`config.mk`:
```
export PLATFORM = ihp-sg13g2
export DESIGN_NAME = load_unit
export DESIGN_NICKNAME = d
export VERILOG_FILES = /design/src/rtl/load_unit.sv
export SDC_FILE = /design/constraint.sdc
export NUM_CORES = 1
export LEC_CHECK = 0
export ABC_CLOCK_PERIOD_IN_PS = 1600
export BUFFER_PORTS_ARGS = -buffer_cell sg13g2_buf_2
export CORE_UTILIZATION = 49
export CTS_BUF_LIST = sg13g2_buf_8 sg13g2_buf_16
export DETAILED_ROUTE_END_ITERATION = 8
export PLACE_DENSITY = 0.9
export SYNTH_ARGS = -nofsm -noshare
export SYNTH_HDL_FRONTEND = slang
export SYNTH_SLANG_ARGS = --single-unit
```
`constraint.sdc`:
```
create_clock -name clk -period 1.6 [get_ports clk]
set_input_delay 0.24 -clock clk [delete_from_list [all_inputs] [get_ports clk]]
set_output_delay 0.24 -clock clk [all_outputs]
set_load 0.01 [all_outputs]
```
`src/rtl/load_unit.sv`:
```
// Multi-cycle load-word unit: effective address, handshaked memory read, register write-back.
// Optional byte loads (lb/lbu) are enabled by defining LOAD_BYTE_EN.
//   state | meaning
//   IDLE  | waiting for a load instruction
//   ADDR  | effective address valid; misaligned loads fault here
//   MEM   | MemRead asserted, waiting for Mem_ready or timeout
//   WB    | register-file write-back, done pulse
module load_unit #(
  parameter int         MEM_TIMEOUT = 16,
  parameter logic [5:0] LW_OPCODE   = 6'b100011
) (
  input  logic        clk,
  input  logic        reset,
  input  logic        instr_valid,
  input  logic [31:0] instruction,
  input  logic [31:0] Read_data1,
  output logic        busy,
  output logic [31:0] ALU_result,
  output logic        MemRead,
  input  logic        Mem_ready,
  input  logic [31:0] Mem_rdata,
  output logic        RegWrite,
  output logic [4:0]  Write_reg,
  output logic [31:0] Write_data,
  output logic        done,
  output logic        fault
);

  typedef enum logic [1:0] {IDLE, ADDR, MEM, WB} state_t;

  state_t      state;
  logic [7:0]  wait_cnt;
  logic [4:0]  rt_q;
  logic [5:0]  opcode;
  logic [31:0] eff_addr;
  logic        is_load;
  logic        is_byte;
  logic        misalign;
  logic [31:0] wb_data;

  assign opcode   = instruction[31:26];
  assign eff_addr = Read_data1 + {{16{instruction[15]}}, instruction[15:0]};

`ifdef LOAD_BYTE_EN
  localparam logic [5:0] LB_OPCODE  = 6'b100000;
  localparam logic [5:0] LBU_OPCODE = 6'b100100;

  logic       byte_q;
  logic       signed_q;
  logic [7:0] lane;

  assign is_byte = (opcode == LB_OPCODE) || (opcode == LBU_OPCODE);
  assign is_load = (opcode == LW_OPCODE) || is_byte;

  always_comb begin
    lane = Mem_rdata[7:0];
    case (ALU_result[1:0])
      2'd1:    lane = Mem_rdata[15:8];
      2'd2:    lane = Mem_rdata[23:16];
      2'd3:    lane = Mem_rdata[31:24];
      default: lane = Mem_rdata[7:0];
    endcase
    wb_data = Mem_rdata;
    if (byte_q)
      wb_data = signed_q ? {{24{lane[7]}}, lane} : {24'h0, lane};
  end
`else
  assign is_byte = 1'b0;
  assign is_load = (opcode == LW_OPCODE);
  assign wb_data = Mem_rdata;
`endif

  assign misalign = !is_byte && (eff_addr[1:0] != 2'b00);

  // The address is formed at accept so ALU_result and a misalign fault are visible during ADDR.
  always_ff @(posedge clk) begin
    if (reset) begin
      state      <= IDLE;
      wait_cnt   <= '0;
      rt_q       <= '0;
      busy       <= 1'b0;
      ALU_result <= '0;
      MemRead    <= 1'b0;
      RegWrite   <= 1'b0;
      Write_reg  <= '0;
      Write_data <= '0;
      done       <= 1'b0;
      fault      <= 1'b0;
`ifdef LOAD_BYTE_EN
      byte_q     <= 1'b0;
      signed_q   <= 1'b0;
`endif
    end else begin
      done     <= 1'b0;
      fault    <= 1'b0;
      RegWrite <= 1'b0;
      case (state)
        IDLE: begin
          if (instr_valid && is_load) begin
            state      <= ADDR;
            busy       <= 1'b1;
            rt_q       <= instruction[20:16];
            ALU_result <= eff_addr;
            done       <= misalign;
            fault      <= misalign;
`ifdef LOAD_BYTE_EN
            byte_q     <= is_byte;
            signed_q   <= (opcode == LB_OPCODE);
`endif
          end
        end
        ADDR: begin
          // fault is only ever high in ADDR for a misaligned address
          if (fault) begin
            state <= IDLE;
            busy  <= 1'b0;
          end else begin
            state    <= MEM;
            MemRead  <= 1'b1;
            wait_cnt <= '0;
          end
        end
        MEM: begin
          if (Mem_ready) begin
            state      <= WB;
            MemRead    <= 1'b0;
            Write_reg  <= rt_q;
            Write_data <= wb_data;
            RegWrite   <= (rt_q != 5'd0);
            done       <= 1'b1;
          end else if (wait_cnt == 8'(MEM_TIMEOUT - 1)) begin
            state   <= IDLE;
            busy    <= 1'b0;
            MemRead <= 1'b0;
            done    <= 1'b1;
            fault   <= 1'b1;
          end else begin
            wait_cnt <= wait_cnt + 8'd1;
          end
        end
        WB: begin
          state <= IDLE;
          busy  <= 1'b0;
        end
        default: begin
          state <= IDLE;
          busy  <= 1'b0;
        end
      endcase
    end
  end

endmodule

```
==> impl_metrics.tcl, run 1 <==
set metrics [dict create \
    fin_setup_tns_ps 0 \
    rows 37 \
    clk_pin_slew_ps 30 \
    avgSynthCellArea_sq_um 14.3 \
    crit_path_end_kind "flip-flop" \
    startpoint "Read_data1[0]" \
    yosysMostFrequentCell "nand2_1" \
    clock_path_buffers 2 \
    grt_util_all_layers 0.0997 \
    hp-start "Mem_rdata[25]" \
    violations "fanout limit" \
    place_area_sq_um 13000 \
    antennaDiodeCount 0 \
    dieWidth_um 179 \
    peakVddDrop_v 0.0188 \
    yosysTopAreaCell "dfrbpq_1" \
    placed_cells_incl_taps 1056 \
    total_power_mw 5.75 \
    combPwrFrac 0.094 \
    synth_area_sq_um 10100 \
    critPathRequiredTime_ps 1770 \
    biggestRegsByFlops "ALU_result: 32 flops, Write_data: 32 flops, wait_cnt: 8 flops" \
    setup_viol 0 \
    max_cap_viol_count 0 \
    power_density_nw_per_um2 412 \
    worstReg2RegEnd "wait_cnt[1]" \
    fin_crit_sh 0.999 \
    finalHoldViolCount 0 \
    grt_pass1_vias 5851 \
    p_leak_nw 460 \
    hold_path_depth 3 \
    r2r_cells 10 \
    min_path_type "in2reg" \
    crit_type "in2reg" \
    holdPathEnd "Write_data[25]" \
    yosysTopAreaCellShare 0.431 \
    port_buffers 168 \
    start_kind "input port" \
    netlist_top_cells_area "dfrbpq_1, nand2_1, a21oi_1" \
    grt_max_degree 17 \
    muxShareOfSynthArea 0.0162 \
    tightest_slew_ps 293 \
    yosysWarningCount 1 \
    core_sq_um 20000 \
    drv_fanout 1 \
    htreeDepth 4 \
    drive_above_1_share 0.202 \
    drc 0 \
    vias 5969 \
    fin_crit_ps 1600 \
    clockPowerShare 0.380 \
    ys_seq_area_frac 0.431 \
    hold_buffers 0 \
    intPower_mw 4.78 \
    nets 1192 \
    path_max_fanout 4 \
    synth_comb_area_leader "simple AND/OR/NAND/NOR gates" \
    taps 0 \
    grt_first_pass_wirelength_mm 36.9 \
    grt-ovfl-total 0 \
    wl_per_cell_um 21.8 \
    die-area_sq_um 31900 \
    cts_tree "done" \
    boundaryPins 174 \
    synth_cell_types 36 \
    cts.sinks 89 \
    synth-seq-cells 89 \
    multiInputGateArea_sq_um 5300 \
    switching_share 0.169 \
    regToRegSetupSlack_ps 210 \
    drt-pass1-iter-count 4 \
    worstSkewPairLatency_ps 300 \
    dpl.hpwl_mm 19.7 \
    cts_root_buf "buf_8" \
    n_fill_cell 1002 \
    initial_core_util 0.505 \
    synth_ff_type "dfrbpq_1" \
    antenna_found_initial 0 \
    seq_area_sq_um 4360 \
    dr.first_iter.drc_count 337 \
    routabilityCongestion 0.517 \
    critPathArrivalTime_ps 1760 \
    holdWs_ps 109 \
    synth_compound_area_frac 0.157 \
    area_growth_pct 38.0 \
    fp.dieH_um 179 \
    stdcell_area_sq_um 14000 \
    status "complete, but fails checks" \
    seqPwrFrac 0.527 \
    power_switching_mw 0.970 \
    vias_per_cell 5.44 \
    finalMaxSlewViolations 0 \
    ys_top_cells_by_count "nand2_1, dfrbpq_1, a21oi_1" \
    synthCells 705 \
    synth-xor-area-share 0.0517 \
    rsz0062_at_grt "yes" \
    cts_inserted_buffers 17 \
    r2r_start "wait_cnt[0]" \
    final_cells 1097 \
    ant_nets 0 \
    relSlewSlack 0.883 \
    fin_skew_ps 12.9 \
    routed_wirelength_mm 23.9 \
    fmax_ghz 0.626 \
    synthSimpleGateAreaFrac 0.295 \
]
## worst max-delay path: stages
cell and delay (ps):
buf_2 60, a22oi_1 160, buf_1 110, buf_1 70, buf_1 60, buf_1 60
buf_1 60, buf_1 70, buf_1 70, buf_1 70, buf_1 80, buf_1 70
buf_1 60, buf_1 60, buf_1 70, buf_1 70, buf_1 70, nor2_1 40
xnor2_1 80, nand2_1 80, a21oi_2 60
## logic make-up (layout without fill, tap and decap cells)
logic type	after synthesis	after routing
multiplexers	9	9
buffers and inverters	63	367
AO/OA/AOI/OAI	161	161
XOR/XNOR	36	36
AND/OR/NAND/NOR	346	346
other	1	89
flip-flops	89	89
## cell type report
type / count / share of cell area
repair buffers: 331 / 0.201
flip-flops and latches: 89 / 0.312
clock inverters: 7 / 0.00273
multi-input cells: 552 / 0.380
tie cells: 89 / 0.0463
inverters: 12 / 0.00468
clock buffers: 17 / 0.0537
## layer usage
metal,wire length [um],global-route usage
Metal5,0,0
Metal2,12900,0.258
Metal4,814,0.00170
Metal3,10200,0.150
## worst max-delay path by stage
stage                     depth (start not counted)             end  slack [ps]
after detailed placement                         12   ALU_result[9]        -230
final                                            21   ALU_result[2]           2
after global routing                             21   ALU_result[2]        -100
after floorplan                                  11  ALU_result[26]        -100
after CTS                                        12   ALU_result[9]          70
after global placement                           12   ALU_result[9]        -190
## per-stage QoR
step / util / worst slack (ps)
2_1_floorplan: - / -104
3_3_place_gp: 0.651 / -191
3_5_place_dp: 0.651 / -230
4_1_cts: 0.690 / 69.0
5_1_grt: 0.698 / -96.1
6_report: 0.698 / 2.02
## power groups by stage
stage          Clock [mW]  Combinational [mW]  Sequential, mW
2_1_floorplan           0               0.299            3.05
3_3_place_gp            0               0.497            3.05
3_5_place_dp            0               0.509            3.05
4_1_cts              2.22               0.511            3.02
5_1_grt              2.32               0.595            3.02
6_report             2.18               0.538            3.03
## placed cells by master (no fill, tap or decap), types with 6 or more instances in the layout
cell and n:
buf_2 181, buf_16 16, nand2_1 136, a21oi_2 8, nand4_1 7, nor2b_1 14
xnor2_1 24, o21ai_1 38, and2_1 20, nand3_1 39, dfrbpq_1 89, nor2_1 45
nand2b_1 10, tiehi 89, nor3_1 24, nor4_1 10, and3_1 6, buf_1 144
or4_1 6, a21oi_1 76, mux2_1 9, a22oi_1 18, a21o_1 18, or3_1 6
inv_1 19, xor2_1 12, nand3b_1 7
## timing repair
item	CTS	global route
endpoints found under the setup margin	0	10
setup buffers	0	17
gates resized for setup	0	7
Power figures use the tool's default switching activity.
==> run 2: changes to the inputs <==
==> constraint.sdc (replaced) <==
create_clock -name clk -period 1.6 [get_ports clk]
set_input_delay 0.32 -clock clk [delete_from_list [all_inputs] [get_ports clk]]
set_output_delay 0.32 -clock clk [all_outputs]
set_load 0.01 [all_outputs]
==> run 2 against run 1 <==
  * The run ends with fanout limit, setup timing unresolved
  * Clock skew down 3.3 ps
  * Worst setup slack got worse by 130 ps
  * Sequential power about the same
  * Critical endpoint is now ALU_result[24]
  * Cell count is 1.7% higher
  * Critical path type unchanged
  * Largest cell class unchanged
  * Global-route usage rose by 0.18 points
  * Register-to-register slack worse by 40 ps
  * Hold slack improved by 73 ps
  * Combinational power up 7.6%
  * Fmax shrank 7.3%
  * Cell area grew 2.6%
  * Utilization is 1.8 points higher
  * Highest routed layer unchanged
  * Sequential share of layout area shrank 0.79 points
==> impl_metrics.tcl, run 2 (synthesis results as in run 1) <==
set metrics [dict create \
    nets 1211 \
    clk_pin_slew_ps 30 \
    dpl.hpwl_mm 19.8 \
    violations "fanout limit, setup timing" \
    port_buffers 168 \
    fin_ws_ps -123 \
    clock_path_buffers 2 \
    holdPathEnd "ALU_result[15]" \
    min_path_type "in2reg" \
    boundaryPins 174 \
    regToRegSetupSlack_ps 170 \
    fin_crit_ps 1720 \
    drt-pass1-iter-count 4 \
    rsz0062_at_grt "yes" \
    seqPwrFrac 0.523 \
    path_max_fanout 5 \
    vias_per_cell 5.58 \
    critPathArrivalTime_ps 1900 \
    intPower_mw 4.80 \
    grt_pass1_vias 6037 \
    total_power_mw 5.79 \
    grt_util_all_layers 0.102 \
    hp-start "reset" \
    grt_max_degree 17 \
    start_kind "input port" \
    setup_viol 14 \
    crit_path_end_kind "flip-flop" \
    routed_wirelength_mm 24.8 \
    taps 0 \
    htreeDepth 4 \
    cts_inserted_buffers 17 \
    finalHoldViolCount 0 \
    hold_path_depth 2 \
    fp.dieH_um 179 \
    fin_crit_sh 1.08 \
    layout_commonest_cell "buf_2" \
    power_density_nw_per_um2 404 \
    worstReg2RegEnd "wait_cnt[1]" \
    vias 6225 \
    routabilityCongestion 0.526 \
    relSlewSlack 0.885 \
    core_sq_um 20000 \
    power_switching_mw 0.986 \
    area_growth_pct 41.6 \
    crit_type "in2reg" \
    switching_share 0.170 \
    grt_first_pass_wirelength_mm 37.9 \
    metal4_length_mm 1.00 \
    fin_skew_ps 9.67 \
    drv_fanout 1 \
    hold_buffers 0 \
    drive_above_1_share 0.220 \
    peakVddDrop_v 0.0249 \
    cts_root_buf "buf_8" \
    wl_metal3_mm 10.6 \
    critPathRequiredTime_ps 1780 \
    dieWidth_um 179 \
    holdWs_ps 183 \
    drc 0 \
    clockPowerShare 0.377 \
    antennaDiodeCount 0 \
    r2r_cells 10 \
    max_cap_viol_count 0 \
    initial_core_util 0.505 \
    cts.sinks 89 \
    dr.first_iter.drc_count 421 \
    biggestRegsByFlops "ALU_result: 32 flops, Write_data: 32 flops, wait_cnt: 8 flops" \
    antenna_found_initial 0 \
    worstSkewPairLatency_ps 290 \
    final_cell_mix "buf_2, buf_1, nand2_1, dfrbpq_1, tiehi" \
    wl_per_cell_um 22.2 \
    cts_tree "done" \
    r2r_start "wait_cnt[0]" \
    wl_metal2_mm 13.2 \
    tightest_slew_ps 288 \
    combPwrFrac 0.100 \
    status "complete, but fails checks" \
    finalMaxSlewViolations 0 \
    fmax_ghz 0.580 \
    grt-ovfl-total 0 \
    p_leak_nw 449 \
    ant_nets 0 \
    die-area_sq_um 31900 \
    rows 37 \
]
==> run 2: cell types whose count changed in the layout (fill, tap and decap cells not counted), moves of 3 or more <==
cell,change
buf_1,+10
buf_2,+3
nor3_1,-3
nor3_2,+3
nor4_1,-4
nor4_2,+4
==> run 2: repair_timing <==
| item | CTS | global route |
|---|---|---|
| gates resized for setup | 4 | 29 |
| setup buffers | 11 | 11 |
| pin swaps | 15 | 46 |
| setup endpoints to repair | 7 | 21 |
==> run 2: critical path: stages <==
cell      delay, ps
buf_8            60
a22oi_1         100
buf_1           100
nor3_2           50
o21ai_1         130
buf_2           130
nand2_2          60
a221oi_1        140
buf_2           140
nor2_2           50
buf_2            80
o21ai_1         160
buf_1           120
and2_2          110
xnor2_1          90
a21oi_1          70
==> run 2: stage by stage <==
stage	setup TNS (ps)	instance area (sq um)	setup WS (ps)	cells	utilization
final	-776	14300	-123	1116	0.716
after global routing	-2220	14300	-215	1116	0.716
after CTS	0	14100	1.96	1108	0.703
after detailed placement	-6150	13200	-329	1074	0.659
after global placement	-4980	13200	-263	1074	0.659
after floorplan	-1690	10900	-183	793	-
==> run 2: cell type report <==
cell class | instances | area [sq um]
clock inverters | 7 | 38.1
inverters | 12 | 65.3
clock buffers | 17 | 749
flip-flops and latches | 89 | 4360
fillers | 954 | 5690
repair buffers | 350 | 3070
tie cells | 89 | 646
multi-input cells | 552 | 5390
==> run 2: layer usage <==
| metal | global-route usage | up-vias | part of all wire |
|---|---|---|---|
| Metal5 | 0 | - | 0 |
| Metal4 | 0.000852 | 0 | 0.040 |
| Metal3 | 0.155 | 223 | 0.43 |
| Metal2 | 0.262 | 2778 | 0.53 |
| Metal1 | - | 3224 | - |
==> run 2: worst max-delay path by stage <==
stage	from	end	slack (ps)
floorplan	Read_data1[9]	ALU_result[26]	-180
global placement	instruction[1]	ALU_result[10]	-260
detailed placement	instruction[1]	ALU_result[10]	-330
CTS	instruction[1]	ALU_result[17]	2
global route	Read_data1[0]	ALU_result[30]	-210
finish	Read_data1[0]	ALU_result[24]	-120
==> run 2: power by group through the flow <==
stage | Combinational (mW) | Sequential [mW] | Clock (mW)
finish | 0.579 | 3.03 | 2.18
global route | 0.635 | 3.02 | 2.31
CTS | 0.533 | 3.02 | 2.22
detailed placement | 0.521 | 3.05 | 0
global placement | 0.507 | 3.05 | 0
floorplan | 0.302 | 3.05 | 0
